This run uses the ASAP7 PDK with modified .lib files. The gates' delay, capacitance and power values were changed, so the results differ from those of the original ASAP7. The other PDK files (.lef, .gds, wire RC) are unchanged.

## src/rtl/serial_subtractor_if.sv

```systemverilog
// Operand and result handshake bundle for the bit-serial subtractor.
// The master side presents operands and consumes results; the slave side is
// the subtractor itself.
interface serial_subtractor_if #(
   parameter int WIDTH = 8
);
   logic             in_valid;
   logic             in_ready;
   logic [WIDTH-1:0] a;
   logic [WIDTH-1:0] b;
   logic             bin;
   logic             out_valid;
   logic             out_ready;
   logic [WIDTH-1:0] diff;
   logic             bout;
   logic             ovf;
   logic             zero;

   modport master (
      output in_valid, a, b, bin, out_ready,
      input  in_ready, out_valid, diff, bout, ovf, zero
   );

   modport slave (
      input  in_valid, a, b, bin, out_ready,
      output in_ready, out_valid, diff, bout, ovf, zero
   );
endinterface

```

## src/rtl/serial_subtractor.sv

```systemverilog
// Bit-serial WIDTH-bit subtractor: a - b - bin, one bit per clock, LSB first.
// A single full-subtractor cell and a registered borrow replace a ripple
// array. Operands enter on a valid/ready handshake and the result is held
// under a second valid/ready handshake until the consumer takes it.
module serial_subtractor #(
   parameter int WIDTH = 8
) (
   input logic               clk,
   input logic               rst,
   serial_subtractor_if.slave bus
);
   localparam int CW = $clog2(WIDTH + 1);

   typedef enum logic [1:0] {IDLE, SHIFT, DONE} state_t;

   state_t           state;
   logic [WIDTH-1:0] sa;
   logic [WIDTH-1:0] sb;
   logic [WIDTH-1:0] res;
   logic             br;
   logic [CW-1:0]    cnt;
   logic             a_msb;
   logic             b_msb;

   logic [WIDTH-1:0] diff_q;
   logic             bout_q;
   logic             ovf_q;
   logic             zero_q;
   logic             out_valid_q;

   logic             d;
   logic             br_next;
   logic [WIDTH-1:0] res_next;
   logic             last;

   // Full-subtractor cell on the current LSBs plus the next result word.
   always_comb begin
      // NOTE: every output of this block gets a default first so no latch is inferred.
      d        = sa[0] ^ sb[0] ^ br;
      br_next  = (~sa[0] & sb[0]) | (~(sa[0] ^ sb[0]) & br);
      res_next = res >> 1;
      res_next[WIDTH-1] = d;
      last     = (cnt == CW'(WIDTH - 1));
   end

   // Control FSM, shift datapath and registered result outputs.
   always_ff @(posedge clk) begin
      // NOTE: all state here uses non-blocking assignments so every register samples pre-edge values.
      if (rst) begin
         // NOTE: the shift registers are plain flops, so clearing them on reset is cheap and keeps outputs deterministic.
         state       <= IDLE;
         sa          <= '0;
         sb          <= '0;
         res         <= '0;
         br          <= 1'b0;
         cnt         <= '0;
         a_msb       <= 1'b0;
         b_msb       <= 1'b0;
         diff_q      <= '0;
         bout_q      <= 1'b0;
         ovf_q       <= 1'b0;
         zero_q      <= 1'b0;
         out_valid_q <= 1'b0;
      end else begin
         case (state)
            IDLE: begin
               if (bus.in_valid) begin
                  sa    <= bus.a;
                  sb    <= bus.b;
                  br    <= bus.bin;
                  a_msb <= bus.a[WIDTH-1];
                  b_msb <= bus.b[WIDTH-1];
                  cnt   <= '0;
                  state <= SHIFT;
               end
            end
            SHIFT: begin
               sa  <= sa >> 1;
               sb  <= sb >> 1;
               br  <= br_next;
               res <= res_next;
               cnt <= cnt + CW'(1);
               if (last) begin
                  // The final cell output is the result MSB, so overflow
                  // and zero are resolved on the same edge as the word.
                  state       <= DONE;
                  diff_q      <= res_next;
                  bout_q      <= br_next;
                  ovf_q       <= (a_msb != b_msb) && (d != a_msb);
                  zero_q      <= (res_next == '0);
                  out_valid_q <= 1'b1;
               end
            end
            DONE: begin
               if (bus.out_ready) begin
                  state       <= IDLE;
                  out_valid_q <= 1'b0;
               end
            end
            default: state <= IDLE;
         endcase
      end
   end

   assign bus.in_ready  = (state == IDLE);
   assign bus.out_valid = out_valid_q;
   assign bus.diff      = diff_q;
   assign bus.bout      = bout_q;
   assign bus.ovf       = ovf_q;
   assign bus.zero      = zero_q;
endmodule

```

## src/flat_wrapper.sv

```systemverilog
// flat-port wrapper written by rule: the top's interface ports become plain ports
module serial_subtractor_flat 
#(
   parameter int WIDTH = 8
)
  (clk, rst, bus_in_valid, bus_a, bus_b, bus_bin, bus_out_ready, bus_in_ready, bus_out_valid, bus_diff, bus_bout, bus_ovf, bus_zero);
  serial_subtractor_if #(.WIDTH(WIDTH)) bus_i ();
  input logic clk;
  input logic rst;
  input wire logic [$bits(bus_i.in_valid)-1:0] bus_in_valid;
  input wire logic [$bits(bus_i.a)-1:0] bus_a;
  input wire logic [$bits(bus_i.b)-1:0] bus_b;
  input wire logic [$bits(bus_i.bin)-1:0] bus_bin;
  input wire logic [$bits(bus_i.out_ready)-1:0] bus_out_ready;
  output wire logic [$bits(bus_i.in_ready)-1:0] bus_in_ready;
  output wire logic [$bits(bus_i.out_valid)-1:0] bus_out_valid;
  output wire logic [$bits(bus_i.diff)-1:0] bus_diff;
  output wire logic [$bits(bus_i.bout)-1:0] bus_bout;
  output wire logic [$bits(bus_i.ovf)-1:0] bus_ovf;
  output wire logic [$bits(bus_i.zero)-1:0] bus_zero;
  assign bus_i.in_valid = bus_in_valid;
  assign bus_i.a = bus_a;
  assign bus_i.b = bus_b;
  assign bus_i.bin = bus_bin;
  assign bus_i.out_ready = bus_out_ready;
  assign bus_in_ready = bus_i.in_ready;
  assign bus_out_valid = bus_i.out_valid;
  assign bus_diff = bus_i.diff;
  assign bus_bout = bus_i.bout;
  assign bus_ovf = bus_i.ovf;
  assign bus_zero = bus_i.zero;
  serial_subtractor #(.WIDTH(WIDTH)) u_core (.clk(clk), .rst(rst), .bus(bus_i));
endmodule
```

## config.mk

```make
export PLATFORM = asap7
export DESIGN_NAME = serial_subtractor_flat
export DESIGN_NICKNAME = d
export VERILOG_FILES = /design/src/rtl/serial_subtractor_if.sv /design/src/rtl/serial_subtractor.sv /design/src/flat_wrapper.sv
export SDC_FILE = /design/constraint.sdc
export NUM_CORES = 1
export LEC_CHECK = 0
export BUFFER_PORTS_ARGS = -buffer_cell BUFx2_ASAP7_75t_R
export CAP_MARGIN = 5
export CORE_UTILIZATION = 60
export CORNER = WC
export CTS_CLUSTER_DIAMETER = 15
export CTS_CLUSTER_SIZE = 12
export DETAILED_ROUTE_END_ITERATION = 8
export PLACE_DENSITY = 0.84
export SLEW_MARGIN = 20
export SYNTH_ARGS = -nofsm -noshare
export SYNTH_HDL_FRONTEND = slang
export SYNTH_SLANG_ARGS = --single-unit
export WC_NLDM_LIB_FILES = /design/modified/asap7sc7p5t_AO_RVT_SS_nldm_211120.lib /design/modified/asap7sc7p5t_INVBUF_RVT_SS_nldm_220122.lib /design/modified/asap7sc7p5t_OA_RVT_SS_nldm_211120.lib /design/modified/asap7sc7p5t_SIMPLE_RVT_SS_nldm_211120.lib /design/modified/asap7sc7p5t_SEQ_RVT_SS_nldm_220123.lib
```

## constraint.sdc

```tcl
# times in ps, capacitances in fF
create_clock -name clk -period 760 [get_ports clk]
set_input_delay 76 -clock clk [delete_from_list [all_inputs] [get_ports clk]]
set_output_delay 76 -clock clk [all_outputs]
set_load 0.5 [all_outputs]
```

## asap7_excerpts/config.mk

```make
# From asap7/config.mk (excerpt)
# A value set with ?= is a default, which the design's own settings replace.
export DONT_USE_CELLS          = *x1p*_ASAP7* *xp*_ASAP7*
export DONT_USE_CELLS          += SDF* ICG*
export MIN_ROUTING_LAYER       ?= M2
export MIN_CLK_ROUTING_LAYER   ?= M4
export MAX_ROUTING_LAYER       ?= M7
```

## asap7_excerpts/tech.lef

```lef
# From asap7/lef/asap7_tech_1x_201209.lef (excerpt)
LAYER M2
  TYPE ROUTING ;
  DIRECTION HORIZONTAL ;
  WIDTH 0.018 ;
  PITCH 0.045 0.036 ;
END M2
LAYER M3
  TYPE ROUTING ;
  DIRECTION VERTICAL ;
  PITCH 0.036 ;
  WIDTH 0.018 ;
END M3
LAYER M4
  TYPE ROUTING ;
  DIRECTION HORIZONTAL ;
  PITCH 0.048 ;
  WIDTH 0.024 ;
END M4
LAYER M5
  TYPE ROUTING ;
  DIRECTION VERTICAL ;
  PITCH 0.048 ;
  WIDTH 0.024 ;
END M5
LAYER M6
  TYPE ROUTING ;
  DIRECTION HORIZONTAL ;
  PITCH 0.064 ;
  WIDTH 0.032 ;
END M6
LAYER M7
  TYPE ROUTING ;
  DIRECTION VERTICAL ;
  PITCH 0.064 ;
  WIDTH 0.032 ;
  TYPE ROUTING ;
  DIRECTION VERTICAL ;
END M7
# From asap7/lef/asap7sc7p5t_28_R_1x_220121a.lef (excerpt)
SITE asap7sc7p5t
  CLASS CORE ;
  SIZE 0.054 BY 0.270 ;
END asap7sc7p5t
```

## asap7_excerpts/setRC.tcl

```tcl
# From asap7/setRC.tcl (excerpt)
# kohm/um and fF/um, for estimates until the routed wires are extracted.
set_layer_rc -layer M2 -resistance 4.62311E-02 -capacitance 1.84542E-01
set_layer_rc -layer M3 -resistance 3.63251E-02 -capacitance 1.53955E-01
set_layer_rc -layer M4 -resistance 2.03083E-02 -capacitance 1.89434E-01
set_layer_rc -layer M5 -resistance 1.93005E-02 -capacitance 1.71593E-01
set_layer_rc -layer M6 -resistance 1.18619E-02 -capacitance 1.76146E-01
set_layer_rc -layer M7 -resistance 1.25311E-02 -capacitance 1.47030E-01
set_wire_rc -signal -resistance 3.23151E-02 -capacitance 1.73323E-01
set_wire_rc -clock -resistance 5.13971E-02 -capacitance 1.44549E-01
```

## asap7_excerpts/modified/cells.lib

```liberty
/* Modified .lib (not the original ASAP7 values) */
/* Excerpt of the modified library that the flow read. It holds, for a selection of cell families,
   the type with the most total area after synthesis (run 1). Some cells of the worst setup path
   after layout (run 1) are included. Delay tables are given for some arcs of that path, cut to the
   rows and columns near its slews and loads. Where several tables fit an arc's edges, the slowest
   sets its delay; tables that set no delay on this path are left out. The other tables are samples,
   cut to their first index points. All files have the units and conditions of the first. Everything
   else is left out. */
/* /design/modified/asap7sc7p5t_AO_RVT_SS_nldm_211120.lib (modified) */
library (asap7sc7p5t_AO_RVT_SS_nldm_211120) {
  delay_model : table_lookup;
  capacitive_load_unit (1,ff);
  leakage_power_unit : "1pW";
  time_unit : "1ps";
  voltage_unit : "1V";
  nom_voltage : 0.63;
  lu_table_template (delay_template_7x7_x1) {
    variable_1 : input_net_transition;
    variable_2 : total_output_net_capacitance;
  }
  power_lut_template (power_template_7x7_x1) {
    variable_1 : input_transition_time;
    variable_2 : total_output_net_capacitance;
  }
  cell (AOI221x1_ASAP7_75t_R) {
    area : 0.20412;
    leakage_power () {
      value : 1048.21;
    }
    pin (Y) {
      direction : output;
      function : "(!A1 * !B1 * !C) + (!A1 * !B2 * !C) + (!A2 * !B1 * !C) + (!A2 * !B2 * !C)";
      timing () {
        related_pin : "B2";
        timing_sense : negative_unate;
        timing_type : combinational;
        when : "(A1 * !A2 * B1 * !C)";
        cell_fall (delay_template_7x7_x1) {
          index_1 ("5, 10, 20");
          index_2 ("0.72, 1.44");
          values ( \
            "15.0445, 20.3667", \
            "16.0933, 21.4559", \
            "18.1418, 23.5585" \
          );
        }
      }
      internal_power () {
        related_pin : "C";
        when : "(!A1 * !A2 * !B1 * !B2)";
        rise_power (power_template_7x7_x1) {
          index_1 ("5, 10, 20");
          index_2 ("0.72, 1.44");
          values ( \
            "0.299798, 0.30303", \
            "0.297598, 0.298732", \
            "0.290485, 0.295563" \
          );
        }
      }
    }
    pin (A1) {
      direction : input;
      capacitance : 0.738795;
    }
    pin (A2) {
      direction : input;
      capacitance : 0.698155;
    }
    pin (B1) {
      direction : input;
      capacitance : 0.739921;
    }
    pin (B2) {
      direction : input;
      capacitance : 0.70401;
    }
    pin (C) {
      direction : input;
      capacitance : 0.734959;
    }
  }
}
/* /design/modified/asap7sc7p5t_INVBUF_RVT_SS_nldm_220122.lib (modified) */
library (asap7sc7p5t_INVBUF_RVT_SS_nldm_211120) {
  lu_table_template (delay_template_7x7_x1) {
    variable_1 : input_net_transition;
    variable_2 : total_output_net_capacitance;
  }
  cell (BUFx2_ASAP7_75t_R) {
    area : 0.0729;
    leakage_power () {
      value : 1452.14;
    }
    pin (Y) {
      direction : output;
      function : "A";
      timing () {
        related_pin : "A";
        timing_sense : positive_unate;
        timing_type : combinational;
        cell_rise (delay_template_7x7_x1) {
          index_1 ("5, 10, 20");
          index_2 ("1.44, 2.88, 5.76");
          values ( \
            "13.912, 16.9317, 22.4383", \
            "14.9934, 18.0266, 23.4765", \
            "17.0413, 20.0471, 25.5587" \
          );
        }
      }
    }
    pin (A) {
      direction : input;
      capacitance : 0.440655;
    }
  }
  cell (INVx1_ASAP7_75t_R) {
    area : 0.04374;
    leakage_power () {
      value : 495.011;
    }
    pin (Y) {
      direction : output;
      function : "!A";
      timing () {
        related_pin : "A";
        timing_sense : negative_unate;
        timing_type : combinational;
        cell_rise (delay_template_7x7_x1) {
          index_1 ("5, 10, 20");
          index_2 ("0.72, 1.44, 2.88");
          values ( \
            "5.46482, 8.04282, 13.1333", \
            "6.43803, 9.03381, 14.1301", \
            "8.3655, 11.0158, 16.1236" \
          );
        }
      }
    }
    pin (A) {
      direction : input;
      capacitance : 0.549828;
    }
  }
}
/* /design/modified/asap7sc7p5t_OA_RVT_SS_nldm_211120.lib (modified) */
library (asap7sc7p5t_OA_RVT_SS_nldm_211120) {
  lu_table_template (delay_template_7x7_x1) {
    variable_1 : input_net_transition;
    variable_2 : total_output_net_capacitance;
  }
  cell (OA21x2_ASAP7_75t_R) {
    area : 0.10206;
    leakage_power () {
      value : 1871.76;
    }
    pin (Y) {
      direction : output;
      function : "(A1 * B) + (A2 * B)";
      timing () {
        related_pin : "A2";
        timing_sense : positive_unate;
        timing_type : combinational;
        cell_rise (delay_template_7x7_x1) {
          index_1 ("160, 320");
          index_2 ("1.44, 2.88");
          values ( \
            "48.0275, 52.4579", \
            "61.699, 66.7874" \
          );
        }
      }
    }
    pin (A1) {
      direction : input;
      capacitance : 0.589956;
    }
    pin (A2) {
      direction : input;
      capacitance : 0.624363;
    }
    pin (B) {
      direction : input;
      capacitance : 0.611349;
    }
  }
}
/* /design/modified/asap7sc7p5t_SIMPLE_RVT_SS_nldm_211120.lib (modified) */
library (asap7sc7p5t_SIMPLE_RVT_SS_nldm_211120) {
  lu_table_template (delay_template_7x7_x1) {
    variable_1 : input_net_transition;
    variable_2 : total_output_net_capacitance;
  }
  power_lut_template (power_template_7x7_x1) {
    variable_1 : input_transition_time;
    variable_2 : total_output_net_capacitance;
  }
  cell (AND3x1_ASAP7_75t_R) {
    area : 0.08748;
    leakage_power () {
      value : 934.836;
    }
    pin (Y) {
      direction : output;
      function : "(A * B * C)";
      timing () {
        related_pin : "A";
        timing_sense : positive_unate;
        timing_type : combinational;
        cell_rise (delay_template_7x7_x1) {
          index_1 ("5, 10, 20");
          index_2 ("0.72, 1.44, 2.88");
          values ( \
            "27.8322, 32.8953, 41.679", \
            "28.8828, 33.916, 42.7248", \
            "31.2909, 36.339, 45.1416" \
          );
        }
      }
    }
    pin (A) {
      direction : input;
      capacitance : 0.581588;
    }
    pin (B) {
      direction : input;
      capacitance : 0.541801;
    }
    pin (C) {
      direction : input;
      capacitance : 0.540964;
    }
  }
  cell (FAx1_ASAP7_75t_R) {
    area : 0.20412;
    leakage_power () {
      value : 2414.22;
    }
    pin (CON) {
      direction : output;
      function : "(!A * !B) + (!A * !CI) + (!B * !CI)";
      timing () {
        related_pin : "A";
        timing_sense : negative_unate;
        timing_type : combinational;
        cell_rise (delay_template_7x7_x1) {
          index_1 ("5, 10");
          index_2 ("0.72, 1.44");
          values ( \
            "17.1242, 22.6024", \
            "18.1245, 23.6195" \
          );
        }
      }
    }
    pin (SN) {
      direction : output;
      function : "(A * B * !CI) + (A * !B * CI) + (!A * B * CI) + (!A * !B * !CI)";
    }
    pin (A) {
      direction : input;
      capacitance : 2.2531;
    }
    pin (B) {
      direction : input;
      capacitance : 2.46529;
    }
    pin (CI) {
      direction : input;
      capacitance : 1.87077;
    }
  }
  cell (NAND2x1_ASAP7_75t_R) {
    area : 0.08748;
    leakage_power () {
      value : 611.94;
    }
    pin (Y) {
      direction : output;
      function : "(!A) + (!B)";
      internal_power () {
        related_pin : "B";
        rise_power (power_template_7x7_x1) {
          index_1 ("5, 10, 20");
          index_2 ("0.72, 1.44");
          values ( \
            "0.28025, 0.289015", \
            "0.26874, 0.279716", \
            "0.259802, 0.265722" \
          );
        }
      }
    }
    pin (A) {
      direction : input;
      capacitance : 0.850907;
    }
    pin (B) {
      direction : input;
      capacitance : 0.850488;
    }
  }
  cell (NAND2x2_ASAP7_75t_R) {
    area : 0.1458;
    pin (Y) {
      direction : output;
      function : "(!A) + (!B)";
      timing () {
        related_pin : "B";
        timing_sense : negative_unate;
        timing_type : combinational;
        cell_rise (delay_template_7x7_x1) {
          index_1 ("80, 160");
          index_2 ("11.52, 23.04, 46.08, 92.16");
          values ( \
            "64.306, 96.6926, 161.846, 291.56", \
            "87.5049, 123.78, 188.366, 317.986" \
          );
        }
      }
    }
    pin (A) {
      direction : input;
      capacitance : 1.64792;
    }
    pin (B) {
      direction : input;
      capacitance : 1.75807;
    }
  }
  cell (NOR2x1_ASAP7_75t_R) {
    area : 0.08748;
    leakage_power () {
      value : 1203.75;
    }
    pin (Y) {
      direction : output;
      function : "(!A * !B)";
      timing () {
        related_pin : "A";
        timing_sense : negative_unate;
        timing_type : combinational;
        cell_rise (delay_template_7x7_x1) {
          index_1 ("5, 10, 20");
          index_2 ("0.72, 1.44, 2.88");
          values ( \
            "6.97235, 9.2974, 13.8968", \
            "7.7884, 10.1307, 14.749", \
            "9.2011, 11.5609, 16.2072" \
          );
        }
      }
    }
    pin (A) {
      direction : input;
      capacitance : 0.836782;
    }
    pin (B) {
      direction : input;
      capacitance : 0.850532;
    }
  }
  cell (OR3x1_ASAP7_75t_R) {
    area : 0.08748;
    leakage_power () {
      value : 492.713;
    }
    pin (Y) {
      direction : output;
      function : "(A) + (B) + (C)";
      timing () {
        related_pin : "A";
        timing_sense : positive_unate;
        timing_type : combinational;
        cell_rise (delay_template_7x7_x1) {
          index_1 ("5, 10");
          index_2 ("0.72, 1.44, 2.88");
          values ( \
            "10.7804, 13.5115, 18.7448", \
            "11.7578, 14.5023, 19.7602" \
          );
        }
      }
    }
    pin (A) {
      direction : input;
      capacitance : 0.571146;
    }
    pin (B) {
      direction : input;
      capacitance : 0.531339;
    }
    pin (C) {
      direction : input;
      capacitance : 0.531881;
    }
  }
  cell (XNOR2x2_ASAP7_75t_R) {
    area : 0.16038;
    leakage_power () {
      value : 2230.37;
    }
    pin (Y) {
      direction : output;
      function : "(A * B) + (!A * !B)";
      timing () {
        related_pin : "A";
        timing_sense : positive_unate;
        timing_type : combinational;
        when : "B";
        cell_rise (delay_template_7x7_x1) {
          index_1 ("5, 10");
          index_2 ("1.44, 2.88");
          values ( \
            "23.2026, 27.4847", \
            "24.1656, 28.4491" \
          );
        }
      }
    }
    pin (A) {
      direction : input;
      capacitance : 1.1548;
    }
    pin (B) {
      direction : input;
      capacitance : 1.09925;
    }
  }
}
/* /design/modified/asap7sc7p5t_SEQ_RVT_SS_nldm_220123.lib (modified) */
library (asap7sc7p5t_SEQ_RVT_SS_nldm_220123) {
  lu_table_template (delay_template_7x7) {
    variable_1 : input_net_transition;
    variable_2 : total_output_net_capacitance;
  }
  power_lut_template (passive_power_template_7x1) {
    variable_1 : input_transition_time;
  }
  cell (DFFHQNx1_ASAP7_75t_R) {
    area : 0.2916;
    leakage_power () {
      value : 1700.05;
    }
    pin (QN) {
      direction : output;
      function : "IQN";
      timing () {
        related_pin : "CLK";
        timing_sense : non_unate;
        timing_type : rising_edge;
        cell_fall (delay_template_7x7) {
          index_1 ("20, 40, 80");
          index_2 ("11.52, 23.04");
          values ( \
            "102.166, 142.154", \
            "106.989, 146.941", \
            "114.433, 154.388" \
          );
        }
      }
    }
    pin (CLK) {
      direction : input;
      capacitance : 0.56723;
      internal_power () {
        when : "(!D * !QN)";
        fall_power (passive_power_template_7x1) {
          index_1 ("5, 10, 20");
          values ( \
            "0.681466, 0.67829, 0.672104" \
          );
        }
      }
    }
    pin (D) {
      direction : input;
      capacitance : 0.666402;
    }
    ff (IQN,IQNN) {
      clocked_on : "CLK";
      next_state : "!D";
    }
  }
}
```

The following results are with the modified .lib, not the original.
=== The excerpt's cells in the synthesized netlist (run 1) ===
{| class="wikitable"
|+ Cells by type
! library cell !! count !! area (sq um)
|-
| DFFHQNx1 || 44 || 12.830
|-
| AOI221x1 || 15 || 3.062
|-
| NAND2x1 || 28 || 2.449
|-
| OA21x2 || 22 || 2.245
|-
| INVx1 || 26 || 1.137
|-
| NOR2x1 || 7 || 0.612
|-
| BUFx2 || 8 || 0.583
|-
| AND3x1 || 5 || 0.437
|-
| OR3x1 || 5 || 0.437
|-
| FAx1 || 1 || 0.204
|-
| XNOR2x2 || 1 || 0.160
|-
| NAND2x2 || 1 || 0.146
|-
| types not in the excerpt (17) || 54 || 5.992
|-
| total || 217 || 30.297
|}

=== Slew, load and delay along the final worst setup path (run 1) ===
With extracted wires. A load is pins plus wire; the timer also models wire resistance, so a delay can differ from the table's value at that load.

* Path kind: register to register
* Launch clock arrival: 45.2 ps

{| class="wikitable"
|+ Arcs
! library cell !! arc !! transitions !! input wire delay (ps) !! input slew (ps) !! load (fF) !! arc delay (ps)
|-
| DFFHQNx1 || CLK->QN || rise->fall || 0.0 || 39.0 || 12.85 || 110.6
|-
| NAND2x2 || B->Y || fall->rise || 1.2 || 108.5 || 29.89 || 121.8
|-
| OA21x2 || A2->Y || rise->rise || 8.8 || 213.2 || 0.77 || 50.4
|-
| AOI221x1 || B2->Y || rise->fall || 0.1 || 16.1 || 0.81 || 18.0
|}

* Data arrival time: 356.2 ps
* Required time: 798.8 ps
* Slack: 442.6 ps

The following results are with the modified .lib, not the original.
==> impl_metrics.csv, run 1 <==
group,metric,value,unit
outcome,status,"completed",
detailed_routing,ant_nets,0,
detailed_routing,vias,1900,
sta,clock.fmax,3150,MHz
sta,relSlewSlack,33.4,%
sta,finalHoldViolCount,0,
final_layout,layout.nets,263,
final_layout,area_delta_synth_final,10.1,%
run,drv_cap,0,
worst_hold_path,hold_class,"in2reg",
synthesis,netlist.area_leader.share,42.3,%
placement,post-place-cells,286,
critical_path,reg2reg_depth,3,
sta,rsz0062_at_grt,"false",
detailed_routing,drc,0,
power_and_ir_drop,peakVddDrop,1170,µV
power_and_ir_drop,p_per_area,4170,nW/µm²
critical_path,cp_max_fo,37,
floorplan,start_util,61.0,%
placement,gp_congestion,0.494,
detailed_routing,m4_length,37,µm
final_layout,n_fill_cell,287,
sta,fin_crit,317,ps
sta,worst_slew_pin_slew,213,ps
grt,grt_usage,7.07,%
grt,grt_first_pass_wirelength,728,µm
sta,fin_hold_ws,47.7,ps
final_layout,stdcell_area,33.4,µm²
worst_hold_path,worstHoldEndpoint,"u_core.state[1]",
detailed_routing,wl_m3,202,µm
detailed_routing,m2_length,180,µm
synthesis,synth_seq_cells,44,
clock_network,cts_sinks,44,
critical_path,timing.rr.end,"u_core.sb[5]",
placement,placed_cell_area,32.8,µm²
detailed_routing,routedWlPerCell,1.50,µm
final_layout,fin_cells,294,
sta,timing.clock.skew,6.58,ps
sta,fin_ws,443,ps
floorplan,die_w,9.11,µm
sta,finalSetupViolations,0,
synthesis,syn_inst,217,
final_layout,seq_area,12.8,µm²
clock_network,hold_buffers,0,
clock_network,cts.clk_slew.worst_paths,39,ps
placement,dpl.hpwl,306,µm
grt,grt_max_degree,38,
final_layout,multiInputGateArea,14.8,µm²
synthesis,synthesis.nets,239,
clock_network,cts_buffer_depth,2,
synthesis,synth_cell_types,29,
placement,numPortBuffers,33,
synthesis,synth_area_leader_cell,"DFFHQNx1",
power_and_ir_drop,leakagePower,239,nW
critical_path,critPathLaunchType,"flop",
power_and_ir_drop,power,0.139,mW
worst_hold_path,min_path_cells,3,
worst_hold_path,hp-start,"bus_out_ready",
critical_path,r2r_setup_slack,443,ps
clock_network,cts-root-buf,"BUFx2",
synthesis,synth_area,30.3,µm²
final_layout,layout-drive-gt1-share,38.0,%
critical_path,cp-end-kind,"flop",
clock_network,cts_buffers,5,
synthesis,yosys_warnings,1,
critical_path,worst-setup-path-type,"reg2reg",
final_layout,diodes,0,
synthesis,yosysSeqAreaShare,42.3,%
synthesis,syn_area_per_cell,0.140,µm²
placement,dp_slack,451,ps
detailed_routing,wl,442,µm
critical_path,timing.rr.start,"u_core.state[1]",
clock_network,cts_setup_buffers,0,
detailed_routing,drt_pass1_iterations,2,
sta,fin_tns_setup,0,ps
sta,slew_violations,0,
sta,fin_crit_sh,41.8,%
final_layout,final_core_util,67.2,%
grt,grt_pass1_vias,1734,
clock_network,htreeDepth,2,
floorplan,die_area,82.9,µm²
floorplan,die_y,9.11,µm
critical_path,worst_ep_arrival_time,356,ps
clock_network,cts_tree,"done",
detailed_routing,drt_iter0_markers,47,
floorplan,rows,26,
detailed_routing,via_per_inst,6.46,
synthesis,ys_top_cells_by_area,"DFFHQNx1, AOI221x1, NAND2x1",
floorplan,num_io_pins,34,
clock_network,ctsResizeCount,0,
clock_network,clk_latency,48,ps
critical_path,critical_path_required,799,ps
grt,grt_overflow,0,
floorplan,core-area,49.7,µm²
[cells in the mapped netlist (all sizes together)]
cell and count:
OR5 4, XNOR2 1, FA 1, AOI211 1
INV 28, OAI21 2, OR4 1, OR3 5
OA211 17, AO21 8, BUF 16, AND5 1
NAND2 29, AOI221 15, AOI21 3, NOR3 1
AND2 4, OA21 22, OR2 2, AND3 5
DFFHQN 44, NOR2 7
[logic make-up (layout without fill, tap and decap cells)]
| logic type | count (synthesis) | count (layout) | share of synthesized area, % |
|---|---|---|---|
| AO/OA/AOI/OAI | 68 | 68 | 28.9 |
| adder cells (fa/ha/maj) | 1 | 1 | 0.674 |
| buffers and inverters | 44 | 69 | 8.90 |
| flip-flops | 44 | 44 | 42.3 |
| AND/OR/NAND/NOR | 59 | 59 | 18.7 |
| XOR/XNOR | 1 | 1 | 0.529 |
[sequential cells by signal (all words and copies together), names as in the netlist]
| name | cells |
|---|---|
| u_core.b_msb | 1 |
| u_core.bus.ovf | 1 |
| u_core.br | 1 |
| u_core.res | 7 |
| u_core.bus.bout | 1 |
| u_core.sa | 8 |
| u_core.bus.out_valid | 1 |
| u_core.sb | 8 |
| u_core.a_msb | 1 |
| u_core.state | 2 |
| u_core.cnt | 4 |
| u_core.bus.zero | 1 |
| u_core.bus.diff | 8 |
[critical path: stages (launching register included)]
cell	delay, ps
DFFHQNx1	111
NAND2x2	122
OA21x2	50
AOI221x1	18
[worst max path at each step]
stage / from / endpoint / slack [ps] / depth (start not counted)
5_1_grt: u_core.state[1] / u_core.sb[5] / 429 / 3
3_3_place_gp: u_core.state[1] / u_core.sa[6] / 455 / 3
6_report: u_core.state[1] / u_core.sb[5] / 443 / 3
3_5_place_dp: u_core.state[1] / u_core.sa[4] / 451 / 3
2_1_floorplan: u_core.sb[0] / u_core.bus.zero / 505 / 5
4_1_cts: u_core.state[1] / u_core.sa[4] / 445 / 3
[routing by layer]
metal / GRT usage, % / vias to the layer above / share of wire (%)
M7: 0 / - / 0
M1: - / 796 / -
M6: 0 / 0 / 0
M3: 12.5 / 70 / 46
M2: 16.4 / 1010 / 41
M4: 3.19 / 24 / 8.4
M5: 2.69 / 0 / 4.8
[cell type report]
class,instances,share of cell area (%)
Sequential cell,44,38.5
Multi-Input combinational cell,129,44.3
Tap cell,52,4.55
Clock buffer,5,1.09
Clock inverter,3,0.612
Timing Repair Buffer,33,7.21
Inverter,28,3.80
[where the power goes]
group | switching, mW | internal [mW] | leakage, nW | total (mW)
logic | 0.00915 | 0.0128 | 170 | 0.0221
clock network | 0.0199 | 0.00797 | 5.61 | 0.0279
registers | 0.00205 | 0.0871 | 63.9 | 0.0892
total | 0.0311 | 0.108 | 239 | 0.139
[cell usage in the layout (no fill, tap or decap), types with 2 or more instances in the layout]
cell type | Yosys | routed
BUFx2 | 8 | 38
OR2x2 | 2 | 2
AND3x1 | 5 | 5
OR5x2 | 2 | 2
AND2x2 | 4 | 4
OAI21x1 | 2 | 2
AOI21x1 | 3 | 3
NAND2x1 | 28 | 28
INVx1 | 26 | 27
OR5x1 | 2 | 2
NOR2x1 | 7 | 7
INVx3 | 1 | 2
OR3x1 | 5 | 5
AOI221x1 | 15 | 15
OA21x2 | 22 | 22
AO21x1 | 8 | 8
OA211x2 | 17 | 17
DFFHQNx1 | 44 | 44
(Power assumes the default switching activity.)
==> run 2: changes to the inputs <==
--- a/config.mk
+++ b/config.mk
@@ -7,12 +7,12 @@
 export LEC_CHECK = 0
 export BUFFER_PORTS_ARGS = -buffer_cell BUFx2_ASAP7_75t_R
 export CAP_MARGIN = 5
-export CORE_UTILIZATION = 60
+export CORE_UTILIZATION = 57
 export CORNER = WC
 export CTS_CLUSTER_DIAMETER = 15
 export CTS_CLUSTER_SIZE = 12
 export DETAILED_ROUTE_END_ITERATION = 8
-export PLACE_DENSITY = 0.84
+export PLACE_DENSITY = 0.81
 export SLEW_MARGIN = 20
 export SYNTH_ARGS = -nofsm -noshare
 export SYNTH_HDL_FRONTEND = slang
==> constraint.sdc (replaced) <==
# times in ps, capacitances in fF
create_clock -name clk -period 320 [get_ports clk]
set_input_delay 32 -clock clk [delete_from_list [all_inputs] [get_ports clk]]
set_output_delay 32 -clock clk [all_outputs]
set_load 0.5 [all_outputs]
The following results are with the modified .lib, not the original.
==> run 2 against run 1 <==
  * Routed wire length up 11%
  * Utilization decreased by 0.53 points
  * Hold slack worse by 38 ps
  * Design area grew 1.5%
  * Die area up 4.1%
  * Global-route usage rose by 0.35 points
  * Cell count rose by 1.7%
  * Largest cell class unchanged
  * Non-clock buffer count is 5 higher
  * Sequential power rose by 140%
==> impl_metrics.csv, run 2 (synthesized netlist as in run 1, its figures left out) <==
group,metric,value,unit
outcome,status,"completed",
placement,numPortBuffers,33,
floorplan,start_util,59.6,%
grt,grt_usage,7.42,%
clock_network,cts_buffer_depth,2,
grt,grt_overflow,0,
final_layout,fin_cells,299,
detailed_routing,vias,1985,
clock_network,cts_setup_buffers,0,
floorplan,rows,26,
floorplan,core-area,50.8,µm²
critical_path,crit_chain,"INVx1 > FAx1 > OR4x1 > OR5x1 > AOI21x1",
floorplan,num_io_pins,34,
sta,finalSetupViolations,0,
final_layout,layout.nets,268,
clock_network,cts_buffers,5,
critical_path,critical_path_required,353,ps
final_layout,seq_area,12.8,µm²
sta,fin_tns_setup,0,ps
final_layout,diodes,0,
final_layout,final_common_cell,"DFFHQNx1",
sta,worst_slew_pin_slew,154,ps
placement,post-place-cells,290,
power_and_ir_drop,leakagePower,246,nW
critical_path,slowest_stage,"FAx1",
final_layout,layout_common_cells,"DFFHQNx1, BUFx2, NAND2x1",
sta,fin_crit_sh,90.1,%
detailed_routing,drc,0,
power_and_ir_drop,p_per_area,9940,nW/µm²
clock_network,cts_sinks,44,
critical_path,crit_buf_inv,1,
grt,grt_max_degree,27,
clock_network,clk_latency,49,ps
grt,grt_pass1_vias,1911,
floorplan,die_area,86.3,µm²
sta,clock.fmax,3470,MHz
clock_network,cts_tree,"done",
floorplan,die_w,9.29,µm
sta,fin_crit,288,ps
critical_path,worst_ep_arrival_time,321,ps
floorplan,die_y,9.29,µm
sta,relSlewSlack,51.9,%
final_layout,area_delta_synth_final,11.7,%
critical_path,cp-end-kind,"flop",
critical_path,worst-setup-path-type,"reg2reg",
sta,timing.clock.skew,6.79,ps
worst_hold_path,hold_class,"in2reg",
clock_network,cts.clk_slew.worst_paths,44,ps
grt,grt_first_pass_wirelength,832,µm
critical_path,crit_family,"adder cells",
sta,slew_violations,0,
clock_network,cts-root-buf,"BUFx2",
clock_network,ctsResizeCount,0,
detailed_routing,via_per_inst,6.64,
run,drv_cap,0,
sta,rsz0062_at_grt,"false",
power_and_ir_drop,peakVddDrop,3030,µV
detailed_routing,drt_pass1_iterations,4,
final_layout,n_fill_cell,283,
critical_path,cp_max_fo,5,
placement,dpl.hpwl,347,µm
critical_path,critPathLaunchType,"flop",
sta,finalHoldViolCount,0,
detailed_routing,routedWlPerCell,1.64,µm
detailed_routing,wl,490,µm
clock_network,htreeDepth,2,
placement,gp_congestion,0.516,
final_layout,multiInputGateArea,14.8,µm²
detailed_routing,drt_iter0_markers,33,
detailed_routing,ant_nets,0,
final_layout,layout-drive-gt1-share,39.7,%
critical_path,max_stage_delay,94,ps
[run 2: worst register-to-register path, delay by kind of cell (launching register included)]
| family | cells | stage delay, ps |
|---|---|---|
| and+or+nand+nor | 2 | 85 |
| DFF | 1 | 63 |
| AOI/OAI and AO/OA | 1 | 15 |
| adders and majority gates | 1 | 94 |
| buffers and inverters | 1 | 16 |
[run 2: power breakdown]
group | switching, mW | internal (mW) | total [mW]
Combinational | 0.0225 | 0.0309 | 0.0536
Clock | 0.0507 | 0.0207 | 0.0714
Sequential | 0.00498 | 0.207 | 0.212
Total | 0.0782 | 0.258 | 0.337
[run 2: cell type report]
cell class | instances | share of cell area [%]
repair buffers | 38 | 8.35
inverters | 28 | 3.75
well taps | 52 | 4.48
clock inverters | 3 | 0.818
multi-input cells | 129 | 43.6
clock buffers | 5 | 1.08
flip-flops and latches | 44 | 37.9
[run 2: per-stage QoR]
stage	cell area, µm²	util (%)	worst slack [ps]	hold WS, ps	total power, mW
after floorplan	30.3	-	65.4	41.5	0.267
after global placement	33.1	65.2	41.1	55.5	0.272
after detailed placement	33.1	65.2	34.5	56.6	0.273
after CTS	33.9	66.6	29.7	9.25	0.337
after global routing	33.9	66.6	23.3	8.10	0.343
final	33.9	66.6	31.7	10.1	0.337
[run 2: final timing paths]
kind / to / slack, ps / start / cells past startpoint
setup / recovery: u_core.bus.zero / 32 / u_core.br / 5
hold / removal: u_core.sb[5] / 10 / bus_b[5] / 3
setup reg to reg: u_core.bus.zero / 32 / u_core.br / 5
hold reg to reg: u_core.bus.out_valid / 60 / u_core.bus.out_valid / 1
[run 2: routing by layer]
layer  track usage (%)  vias up  wire length, µm
M1                   -      807                -
M2                16.4     1061              197
M3                14.3       93              236
M4                2.34       24               33
M5                3.13        0               22
M6                   0        0                0
M7                   0        -                0
[run 2: timing repair]
action,in CTS,in global routing
hold buffers,1,0
endpoints found under the setup margin,0,0
hold endpoints to repair,1,0
==> run 3: changes to the inputs <==
--- a/config.mk
+++ b/config.mk
@@ -9,9 +9,11 @@
 export CAP_MARGIN = 5
 export CORE_UTILIZATION = 57
 export CORNER = WC
+export CTS_BUF_LIST = BUFx16f_ASAP7_75t_R
 export CTS_CLUSTER_DIAMETER = 15
 export CTS_CLUSTER_SIZE = 12
 export DETAILED_ROUTE_END_ITERATION = 8
+export GPL_ROUTABILITY_DRIVEN = 0
 export PLACE_DENSITY = 0.81
 export SLEW_MARGIN = 20
 export SYNTH_ARGS = -nofsm -noshare
The following results are with the modified .lib, not the original.
==> run 3 against run 2 <==
  * Combinational power about the same
  * Highest routed layer unchanged
  * Cell count down 0.33%
  * Setup slack gained 7.7 ps
  * Non-clock buffer count shrank 1
  * Critical path depth is the same
  * Count of clock-buffer cells in the layout did not move
  * Sequential cell count stayed put
  * Routed wire length is 1.2% higher
  * Maximum frequency grew 2.8%
==> impl_metrics.csv, run 3 (synthesized netlist as in run 1, its figures left out) <==
group,metric,value,unit
clock_network,cts_tree,"done",
critical_path,worst_ep_arrival_time,296,ps
final_layout,final_common_cell,"DFFHQNx1",
critical_path,timing.rr.start,"u_core.sb[0]",
detailed_routing,vias,1939,
detailed_routing,ant_nets,0,
floorplan,die_y,9.29,µm
critical_path,worst-setup-path-type,"reg2reg",
critical_path,slowest_stage,"FAx1",
final_layout,n_fill_cell,266,
detailed_routing,drt_iter0_markers,36,
power_and_ir_drop,power,0.438,mW
clock_network,cts-root-buf,"BUFx16f",
power_and_ir_drop,p_per_area,12500,nW/µm²
sta,worst_slew_pin_slew,156,ps
grt,grt_pass1_vias,1912,
critical_path,timing.rr.end,"u_core.bus.zero",
worst_hold_path,hold_class,"in2reg",
grt,grt_first_pass_wirelength,833,µm
detailed_routing,via_per_inst,6.51,
sta,clock.fmax,3560,MHz
sta,fin_crit,281,ps
critical_path,cp_max_fo,5,
final_layout,layout-drive-gt1-share,39.4,%
placement,dpl.hpwl,347,µm
final_layout,layout_common_cells,"DFFHQNx1, BUFx2, NAND2x1",
outcome,status,"completed",
critical_path,cp-end-kind,"flop",
sta,timing.clock.skew,2.72,ps
placement,post-place-cells,290,
sta,rsz0062_at_grt,"false",
worst_hold_path,worstHoldEndpoint,"u_core.state[1]",
grt,grt_usage,7.44,%
sta,relSlewSlack,51.2,%
floorplan,die_w,9.29,µm
critical_path,critPathLaunchType,"flop",
clock_network,cts_setup_buffers,0,
final_layout,final_core_util,68.9,%
floorplan,start_util,59.6,%
worst_hold_path,min_path_cells,3,
clock_network,hold_buffers,0,
final_layout,fin_cells,298,
critical_path,r2r_setup_slack,39,ps
sta,fin_tns_setup,0,ps
final_layout,layout.nets,267,
detailed_routing,drt_pass1_iterations,3,
sta,fin_hold_ws,22.8,ps
clock_network,htreeDepth,2,
clock_network,clk_latency,31,ps
grt,grt_overflow,0,
detailed_routing,routedWlPerCell,1.66,µm
clock_network,cts.clk_slew.worst_paths,11,ps
clock_network,cts_buffers,5,
critical_path,max_stage_delay,93,ps
placement,numPortBuffers,33,
sta,slew_violations,0,
floorplan,core-area,50.8,µm²
sta,finalHoldViolCount,0,
critical_path,crit_buf_inv,1,
critical_path,crit_chain,"INVx1 > FAx1 > OR4x1 > OR5x1 > AOI21x1",
worst_hold_path,hp-start,"bus_out_ready",
detailed_routing,drc,0,
power_and_ir_drop,leakagePower,269,nW
critical_path,reg2reg_depth,5,
clock_network,ctsResizeCount,0,
clock_network,cts_sinks,44,
critical_path,critical_path_required,335,ps
grt,grt_max_degree,27,
floorplan,num_io_pins,34,
floorplan,die_area,86.3,µm²
sta,fin_crit_sh,87.7,%
run,drv_cap,0,
floorplan,rows,26,
clock_network,cts_buffer_depth,2,
sta,finalSetupViolations,0,
final_layout,diodes,0,
final_layout,area_delta_synth_final,15.6,%
detailed_routing,wl,496,µm
power_and_ir_drop,peakVddDrop,5000,µV
critical_path,crit_family,"adder cells",
==> run 3: report_power, final <==
group          total, mW  switching [mW]  internal (mW)
registers          0.216         0.00499          0.211
logic             0.0535          0.0226         0.0308
clock network      0.168          0.0582          0.110
==> run 3: worst max-delay path by stage <==
stage	start	slack, ps	endpoint	depth (start not counted)
final	u_core.sb[0]	39	u_core.bus.zero	5
after global routing	u_core.br	31	u_core.bus.zero	5
after CTS	u_core.sb[0]	36	u_core.bus.zero	5
after detailed placement	u_core.br	35	u_core.bus.zero	5
after global placement	u_core.sb[0]	41	u_core.bus.zero	5
after floorplan	u_core.sb[0]	65	u_core.bus.zero	5
==> run 3: final cells by class <==
| type | instances | area [µm²] | area share, % |
|---|---|---|---|
| sequential | 44 | 12.8 | 36.6 |
| tap | 52 | 1.52 | 4.33 |
| timing repair buffer | 37 | 2.76 | 7.87 |
| inverter | 28 | 1.27 | 3.62 |
| multi-input combinational | 129 | 14.8 | 42.2 |
| clock inverter | 3 | 0.277 | 0.791 |
| clock buffer | 5 | 1.60 | 4.58 |
==> run 3: stage by stage <==
| stage | setup slack, ps | area, µm² |
|---|---|---|
| CTS | 36.3 | 35.0 |
| floorplan | 65.4 | 30.3 |
| detailed placement | 34.5 | 33.1 |
| finish | 39.5 | 35.0 |
| global placement | 41.1 | 33.1 |
| global route | 31.0 | 35.0 |
==> run 3: worst reg2reg max path: stages, from the launching register on <==
cell      delay (ps)
DFFHQNx1          55
INVx1             17
FAx1              94
OR4x1             42
OR5x1             43
AOI21x1           15
==> run 3: metal layers <==
layer,up-vias,GRT usage [%],wire length [µm]
M7,-,0,0
M6,0,0,0
M5,0,3.13,22
M4,23,2.20,31
M3,88,14.5,246
M2,1024,16.4,196
M1,804,-,-
